===== src/rtl/oam_dma_engine.sv =====
// OAM DMA initiator: on an FF46 write it copies NUM_BYTES from {src,00} into OAM.
// Optional abort input is enabled with the OAM_DMA_ABORT_EN macro.
module oam_dma_engine #(
    parameter int START_DELAY     = 4,
    parameter int CYCLES_PER_BYTE = 4,
    parameter int READ_LATENCY    = 1,
    parameter int NUM_BYTES       = 160
) (
    input  logic        iClock,
    input  logic        iReset,
    input  logic        iRegWe,
    input  logic [7:0]  iRegData,
`ifdef OAM_DMA_ABORT_EN
    input  logic        iAbort,
`endif
    output logic [7:0]  oDmaReg,
    output logic        oDmaActive,
    output logic        oReadReq,
    output logic [15:0] oReadAddr,
    input  logic [7:0]  iReadData,
    output logic        oOamWe,
    output logic [7:0]  oOamAddr,
    output logic [7:0]  oOamData
);

    localparam int SW = (CYCLES_PER_BYTE > 1) ? $clog2(CYCLES_PER_BYTE) : 1;
    localparam int DW = (START_DELAY > 1) ? $clog2(START_DELAY) : 1;
    localparam logic [SW-1:0] S_LAST = SW'(CYCLES_PER_BYTE - 1);
    localparam logic [DW-1:0] D_LOAD = DW'(START_DELAY - 1);
    localparam logic [7:0]    I_LAST = 8'(NUM_BYTES - 1);

    if (START_DELAY < 1) begin : g_bad_delay
        $error("START_DELAY must be at least 1");
    end
    if (CYCLES_PER_BYTE < READ_LATENCY + 1) begin : g_bad_slot
        $error("CYCLES_PER_BYTE must exceed READ_LATENCY");
    end
    if (NUM_BYTES < 1 || NUM_BYTES > 256) begin : g_bad_len
        $error("NUM_BYTES must be 1..256");
    end

    typedef enum logic [1:0] {IDLE, START, XFER} state_t;

    state_t        state_q, state_d;
    logic [7:0]    reg_q, reg_d;
    logic [7:0]    src_q, src_d;
    logic [7:0]    idx_q, idx_d;
    logic [SW-1:0] s_q, s_d;
    logic [DW-1:0] dly_q, dly_d;
    logic          abort_q, abort_d;
    logic          abort;
    logic [7:0]    src_map;
    logic          xfer;
    logic          slot_end;

`ifdef OAM_DMA_ABORT_EN
    assign abort = iAbort;
`else
    assign abort = 1'b0;
`endif

    // E0-FF mirrors work RAM at C0-DF
    assign src_map  = (iRegData >= 8'hE0) ? iRegData - 8'h20 : iRegData;
    assign xfer     = (state_q == XFER);
    assign slot_end = (s_q == S_LAST);

    always_ff @(posedge iClock or posedge iReset) begin
        if (iReset) begin
            state_q <= IDLE;
            reg_q   <= 8'hFF;
            src_q   <= 8'h00;
            idx_q   <= 8'h00;
            s_q     <= '0;
            dly_q   <= '0;
            abort_q <= 1'b0;
        end else begin
            state_q <= state_d;
            reg_q   <= reg_d;
            src_q   <= src_d;
            idx_q   <= idx_d;
            s_q     <= s_d;
            dly_q   <= dly_d;
            abort_q <= abort_d;
        end
    end

    always_comb begin
        state_d = state_q;
        reg_d   = reg_q;
        src_d   = src_q;
        idx_d   = idx_q;
        s_d     = s_q;
        dly_d   = dly_q;
        abort_d = abort_q;
        if (iRegWe) begin
            // a new FF46 write always (re)starts, beating abort and completion
            state_d = START;
            reg_d   = iRegData;
            src_d   = src_map;
            idx_d   = 8'h00;
            s_d     = '0;
            dly_d   = D_LOAD;
            abort_d = 1'b0;
        end else begin
            unique case (state_q)
                IDLE: ;
                START: begin
                    if (abort) begin
                        state_d = IDLE;
                    end else if (dly_q == '0) begin
                        state_d = XFER;
                        idx_d   = 8'h00;
                        s_d     = '0;
                    end else begin
                        dly_d = dly_q - 1'b1;
                    end
                end
                XFER: begin
                    if (slot_end) begin
                        s_d     = '0;
                        abort_d = 1'b0;
                        if (idx_q == I_LAST || abort_q || abort) begin
                            state_d = IDLE;
                            idx_d   = 8'h00;
                        end else begin
                            idx_d = idx_q + 8'h01;
                        end
                    end else begin
                        s_d     = s_q + 1'b1;
                        abort_d = abort_q | abort;
                    end
                end
                default: state_d = IDLE;
            endcase
        end
    end

    assign oDmaReg    = reg_q;
    assign oDmaActive = (state_q != IDLE);
    assign oReadReq   = xfer && (s_q == '0);
    assign oReadAddr  = xfer ? {src_q, idx_q} : 16'h0000;
    assign oOamWe     = xfer && slot_end;
    assign oOamAddr   = oOamWe ? idx_q : 8'h00;
    assign oOamData   = oOamWe ? iReadData : 8'h00;

endmodule


===== config.mk =====
export PLATFORM = ihp-sg13g2
export DESIGN_NAME = oam_dma_engine
export DESIGN_NICKNAME = d
export VERILOG_FILES = /design/src/rtl/oam_dma_engine.sv
export SDC_FILE = /design/constraint.sdc
export NUM_CORES = 1
export LEC_CHECK = 0
export ABC_AREA = 1
export ABC_CLOCK_PERIOD_IN_PS = 1200
export CAP_MARGIN = 30
export CORE_AREA = 24 24 118 111
export DETAILED_ROUTE_END_ITERATION = 6
export DIE_AREA = 0 0 142 135
export DONT_BUFFER_PORTS = 1
export GPL_TIMING_DRIVEN = 0
export PLACE_DENSITY = 0.55
export RECOVER_POWER = 50
export SLEW_MARGIN = 30
export SYNTH_ARGS = -nofsm -noshare
export SYNTH_HDL_FRONTEND = slang
export SYNTH_SLANG_ARGS = --single-unit

===== constraint.sdc =====
create_clock -name iClock -period 1.2 [get_ports iClock]
set_input_delay 0.24 -clock iClock [delete_from_list [all_inputs] [get_ports iClock]]
set_output_delay 0.24 -clock iClock [all_outputs]
set_load 0.1 [all_outputs]

==> run_results.csv, run 1 <==
group,metric,value,unit
worst_hold_path,hold_path_class,"in -> reg",
synth,synthCells,194,
synth,synth-compound-area-share,11.41,%
clock_tree,cts_sinks,30,
final_layout,nFillCells,506,
die,die_area,19170,um^2
die,core,7784,um^2
drt,wl_metal4,68,um
timing,fin_tns_setup,-12.24,ns
clock_tree,clk_pin_slew_worst_paths,0.04,ns
synth,netlist_area,2751,um^2
run,maxCapViolCount,0,
synth,synth_top_area_share,53.43,%
drt,dr.first_iter.drc_count,52,
die,dieHeight,135,um
clock_tree,htree_num_levels,3,
synth,synth-main-ff-cell,"dfrbpq_1",
critical_path,required,0.96,ns
final_layout,fin_nets,244,
clock_tree,cts_made_buffers,9,
critical_path,cp_slowest_cell,"nor2_2",
timing,timing.final.hold_violations,0,
place,gp_congestion,0.4876,
final_layout,post-route-util,43.15,%
drt,vias_per_cell,5.357,
synth,yosysTopAreaCell,"dfrbpq_1",
synth,ys_ff_latch,30,
timing,finClkSkew,0.004700,ns
timing,fmax,0.5627,GHz
timing,min_period,1.777,ns
critical_path,crit_family,"simple AND/OR/NAND/NOR gates",
synth,synthSimpleGateAreaFrac,24.87,%
clock_tree,clock_latency,0.21,ns
place,placed_area,2972,um^2
drt,drt_pass1_iterations,4,
final_layout,n_antenna_cell,0,
critical_path,crit_chain,"inv_4 -> nand2_2 -> nor2_2 -> inv_4 -> buf_2 -> buf_8 -> nor2b_2",
drt,drc,0,
synth,yosysWarnings,1,
clock_tree,cts_hold_buf,0,
synth,synth_comb_area_leader,"simple AND/OR/NAND/NOR gates",
synth,ys_types,21,
place,port_buffers,0,
synth,synth_nets,213,
critical_path,slowest_delay,0.42,ns
timing,drv_slew,0,
timing,fanout_violations,0,
timing,rsz0062_at_grt,"yes",
drt,wl,6342,um
critical_path,critPathKind,"reg -> out",
drt,drtAntennaViolNets,0,
status,status,"finished with violations",
grt,grt_overflow,0,
timing,tightest_slew,1.307,ns
drt,wl_metal2,3745,um
critical_path,path_common_cell,"inv_4",
final_layout,syn2layout_area_growth,22.10,%
synth,yosysMostFrequentCell,"inv_1",
drt,wl_per_cell,27.57,um
synth,synthXorXnorAreaFrac,0,%
die,row_count,22,
clock_tree,clock_path_buffers,2,
status,violations,"negative setup slack",
place,hpwlAfterDp,5025,um
synth,yosys-top-cells-area,"dfrbpq_1 (53%), nor2_1 (9.0%), inv_1 (7.9%), nand2_1 (5.3%), a21oi_1 (4.9%)",
timing,setup_viol,33,
place,dp_slack,-0.6750,ns
power,pwr_density_cell,814.2,nW/um^2
synth,ys_seq_area_share,53.43,%
die,ios,62,
synth,synth_mux_area_share,0,%
critical_path,critPathCaptureType,"output pin",
clock_tree,cts_tree,"built",
synth,syn_avg_cell_area,14.18,um^2
drt,wl_metal3,2529,um
grt,grt.total_usage,4.654,%
timing,fin_crit_sh,148.1,%
grt,grt_pass1_vias,1290,
die,start_util,35.34,%
timing,timing.final.ws_setup,-0.5771,ns
die,dieWidth,142,um
final_layout,drive_gt1_share,29.13,%
die,nWellTaps,0,
power,leakage,288.1,nW
critical_path,start_kind,"flip-flop",
grt,grt_antenna_before_repair,0,
final_layout,fin_area,3358,um^2
grt,grt_pass1_wl,9345,um
critical_path,crit_buf_inv,4,
grt,grt_max_degree,9,
critical_path,crit_arrival,1.54,ns
critical_path,crit_path_max_fanout,6,
power,max-vdd-ir-drop,0.005878,V
synth,ys_top_cells_by_count,"inv_1 (40), nor2_1 (34), dfrbpq_1 (30)",
timing,slew_headroom,47.88,%
clock_tree,cts_root_buf,"buf_4",
drt,vias,1232,
==> state kept, by name (all words and copies together) (netlist names) <==
| signal | count |
|---|---|
| oDmaReg | 8 |
| s_q | 2 |
| src_q | 8 |
| dly_q | 2 |
| idx_q | 8 |
| state_q | 2 |
==> final cells by class <==
class	instances	area [um^2]	share of cell area, %
clock inverters	2	10.89	0.3241
inverters	43	246.8	7.347
repair buffers	20	250.4	7.455
clock buffers	14	166.9	4.970
flip-flops and latches	30	1477	43.98
multi-input cells	116	1125	33.50
plain buffers	5	81.65	2.431
==> timing repair <==
| item | in CTS | in global routing |
|---|---|---|
| setup buffers | 6 | 3 |
| endpoints found under the setup margin | 39 | 39 |
| pin swaps | 7 | 4 |
| resized for setup | 26 | 3 |
==> worst register-to-register path, stage delays in order (launching register included) <==
cell	delay, ns
dfrbpq_2	0.19
inv_4	0.03
buf_1	0.09
nor2_1	0.11
nand2_1	0.10
nand2_1	0.06
nand2_2	0.10
nor3_2	0.15
nand2_2	0.08
nand2_1	0.04
nor2b_1	0.09
==> through the flow <==
stage | total power [mW] | cells | hold WS (ns)
5_1_grt | 2.852 | 230 | 0.07961
3_5_place_dp | 2.116 | 205 | 0.2878
4_1_cts | 2.759 | 227 | 0.09327
6_report | 2.735 | 230 | 0.1013
2_1_floorplan | 2.015 | 194 | 0.2721
3_3_place_gp | 2.099 | 194 | 0.2846
==> power by group <==
group          switching, mW  internal, mW
logic                  0.461         0.142
registers             0.0458          1.50
clock network          0.258         0.326
==> routing by layer <==
| metal | global-route usage [%] | part of all wire (%) |
|---|---|---|
| Metal5 | 0 | 0 |
| Metal2 | 12.55 | 59 |
| Metal3 | 6.760 | 40 |
| Metal4 | 0 | 1.1 |
==> cell families after synthesis <==
family | count (synthesis)
flip-flops | 30
buffers and inverters | 48
AO/OA/AOI/OAI | 33
AND/OR/NAND/NOR | 83
==> path summary, 6_finish.rpt <==
path	slack (ns)	startpoint	endpoint	depth (start not counted)
max	-0.58	state_q[0]	oOamData[2]	7
min	0.10	iRegData[5]	oDmaReg[5]	1
max reg2reg	0.06	state_q[0]	idx_q[7]	10
min reg2reg	0.30	oDmaReg[5]	oDmaReg[5]	2
max in group asynchronous	0.27	iReset	src_q[3]	4
min in group asynchronous	0.34	iReset	state_q[1]	2
==> cell usage in the layout, fill, tap and decap left out <==
| cell type | instances |
|---|---|
| a22oi_1 | 2 |
| inv_4 | 2 |
| and3_1 | 1 |
| buf_16 | 2 |
| inv_2 | 1 |
| o21ai_1 | 13 |
| buf_4 | 10 |
| inv_1 | 42 |
| dfrbpq_2 | 4 |
| nor3_1 | 1 |
| buf_8 | 4 |
| nand2_1 | 17 |
| buf_2 | 1 |
| nor2b_1 | 2 |
| a21oi_1 | 15 |
| nand3_1 | 4 |
| nand2b_1 | 2 |
| buf_1 | 22 |
| nor2b_2 | 8 |
| nand4_1 | 3 |
| nor2_2 | 27 |
| nor2_1 | 10 |
| nor3_2 | 1 |
| dfrbpq_1 | 26 |
| a21o_1 | 3 |
| nand2_2 | 7 |
(Power assumes the default switching activity.)
==> run 2: changes to the inputs <==
--- a/config.mk
+++ b/config.mk
@@ -6,14 +6,13 @@
 export NUM_CORES = 1
 export LEC_CHECK = 0
 export ABC_AREA = 1
-export ABC_CLOCK_PERIOD_IN_PS = 1200
+export ABC_CLOCK_PERIOD_IN_PS = 1420
 export CAP_MARGIN = 30
 export CORE_AREA = 24 24 118 111
 export DETAILED_ROUTE_END_ITERATION = 6
 export DIE_AREA = 0 0 142 135
 export DONT_BUFFER_PORTS = 1
-export GPL_TIMING_DRIVEN = 0
-export PLACE_DENSITY = 0.55
+export PLACE_DENSITY = 0.57
 export RECOVER_POWER = 50
 export SLEW_MARGIN = 30
 export SYNTH_ARGS = -nofsm -noshare
==> constraint.sdc (replaced) <==
create_clock -name iClock -period 1.42 [get_ports iClock]
set_input_delay 0.284 -clock iClock [delete_from_list [all_inputs] [get_ports iClock]]
set_output_delay 0.284 -clock iClock [all_outputs]
set_load 0.1 [all_outputs]
==> run 2 against run 1 <==
Effect of this change: the flow now finishes without violations; clock skew grew 0.0011 ns; final area rose by 11%; via count increased by 6.0%; routed wire length fell by 2.6%; sequential power is 15% lower; global-route usage barely moved; critical endpoint is now oReadAddr[5]; largest cell class unchanged.
==> run_results.csv, run 2 (synthesis gave the netlist of run 1 again) <==
group,metric,value,unit
status,status,"completed",
clock_tree,clk_pin_slew_worst_paths,0.04,ns
clock_tree,cts_sinks,30,
drt,vias_per_cell,5.183,
final_layout,drive_gt1_share,29.76,%
place,dp_slack,0.1966,ns
timing,setup_viol,0,
clock_tree,cts_hold_buf,0,
grt,grt_pass1_wl,9345,um
final_layout,ff_latch_area,1473,um^2
clock_tree,cts_tree,"built",
critical_path,required,1.14,ns
die,start_util,35.34,%
timing,fmax,0.7603,GHz
timing,tightest_slew,0.4388,ns
power,leakage,279.3,nW
grt,grt_pass1_vias,1424,
final_layout,post-route-util,48.09,%
worst_hold_path,hold_path_class,"in -> reg",
power,pwr_density_cell,604.7,nW/um^2
final_layout,fin_area,3743,um^2
die,nWellTaps,0,
place,dp_cells,235,
place,hpwlAfterDp,5012,um
critical_path,r2r_slack,0.26,ns
die,die_area,19170,um^2
timing,drv_slew,0,
drt,drtAntennaViolNets,0,
drt,vias,1306,
timing,rsz0062_at_grt,"no",
timing,finClkSkew,0.005827,ns
clock_tree,cts_root_buf,"buf_4",
critical_path,critPathCaptureType,"output pin",
final_layout,n_antenna_cell,0,
critical_path,crit_path_max_fanout,6,
place,port_buffers,0,
die,dieHeight,135,um
place,gp_congestion,0.4877,
grt,grt_max_degree,20,
power,max-vdd-ir-drop,0.004365,V
die,core,7784,um^2
grt,grt.total_usage,4.681,%
run,maxCapViolCount,0,
timing,fin_crit_sh,92.62,%
timing,timing.final.hold_violations,0,
die,ios,62,
final_layout,syn2layout_area_growth,36.08,%
final_layout,fin_nets,266,
timing,min_period,1.315,ns
drt,dr.first_iter.drc_count,58,
critical_path,start_kind,"flip-flop",
timing,fanout_violations,0,
final_layout,mostFrequentLayoutCells,"inv_1 (42), dfrbpq_1 (28), nor2_1 (26), buf_8 (24), nand2_1 (20)",
final_layout,layout.cells.non_filler,252,
place,placed_area,3533,um^2
critical_path,critPathKind,"reg -> out",
critical_path,crit_arrival,1.03,ns
die,row_count,22,
drt,wl,6178,um
clock_tree,cts_made_buffers,9,
drt,drc,0,
clock_tree,clock_path_buffers,2,
timing,timing.final.ws_setup,0.1048,ns
drt,drt_pass1_iterations,4,
power,total_power,2.264,mW
timing,slew_headroom,82.50,%
final_layout,multi_input_area,1056,um^2
clock_tree,clock_latency,0.22,ns
final_layout,mostFrequentLayoutCell,"inv_1",
die,dieWidth,142,um
final_layout,nFillCells,474,
drt,wl_per_cell,24.52,um
clock_tree,htree_num_levels,3,
grt,grt_antenna_before_repair,0,
grt,grt_overflow,0,
==> run 2: changes by cell type in the layout (fill, tap and decap cells not counted), moves of 5 or more <==
cell    change
buf_4       +5
nor2_1     +16
nor2_2     -16
buf_1       -7
buf_2       +6
buf_8      +20
==> run 2: timing repair <==
| item | CTS | global route |
|---|---|---|
| pin swaps | 0 | 1 |
| hold endpoints to repair | 0 | 0 |
| setup buffers | 0 | 1 |
| gates resized for setup | 1 | 5 |
| setup endpoints to repair | 8 | 19 |
==> run 2: cell type report <==
class,count,share of cell area [%]
clock buffer,14,4.460
clock inverter,2,0.2908
inverter,43,6.592
multi-input combinational,116,28.21
sequential,30,39.36
timing repair buffer,47,21.09
==> run 2: final timing paths <==
kind | startpoint | end | cells past startpoint
worst max-delay path | state_q[0] | oReadAddr[5] | 6
worst min-delay path | iRegWe | src_q[5] | 1
worst max register to register | state_q[0] | idx_q[7] | 10
worst min register to register | src_q[2] | src_q[2] | 2
max in group asynchronous | iReset | idx_q[7] | 2
min in group asynchronous | iReset | src_q[1] | 1
==> run 2: through the flow <==
step	hold WS (ns)	setup TNS, ns
floorplan	0.2721	-2.733
global placement	0.2824	0
detailed placement	0.2876	0
CTS	0.1361	0
global route	0.1255	0
finish	0.1368	0
==> run 2: layer usage <==
| metal | global-route usage [%] | routed length, um | up-vias |
|---|---|---|---|
| Metal1 | - | - | 731 |
| Metal2 | 12.70 | 3841 | 560 |
| Metal3 | 6.741 | 2298 | 15 |
| Metal4 | 0 | 39 | 0 |
| Metal5 | 0 | 0 | - |
==> run 2: critical path, cell delays in order (launching register included) <==
cell      delay [ns]
dfrbpq_2        0.19
inv_4           0.03
nand2_2         0.08
buf_2           0.14
buf_1           0.12
nor2_1          0.11
buf_8           0.14
==> run 2: power breakdown <==
group	switching, mW	internal [mW]
registers	0.0396	1.27
clock network	0.215	0.275
logic	0.360	0.108
total	0.615	1.65
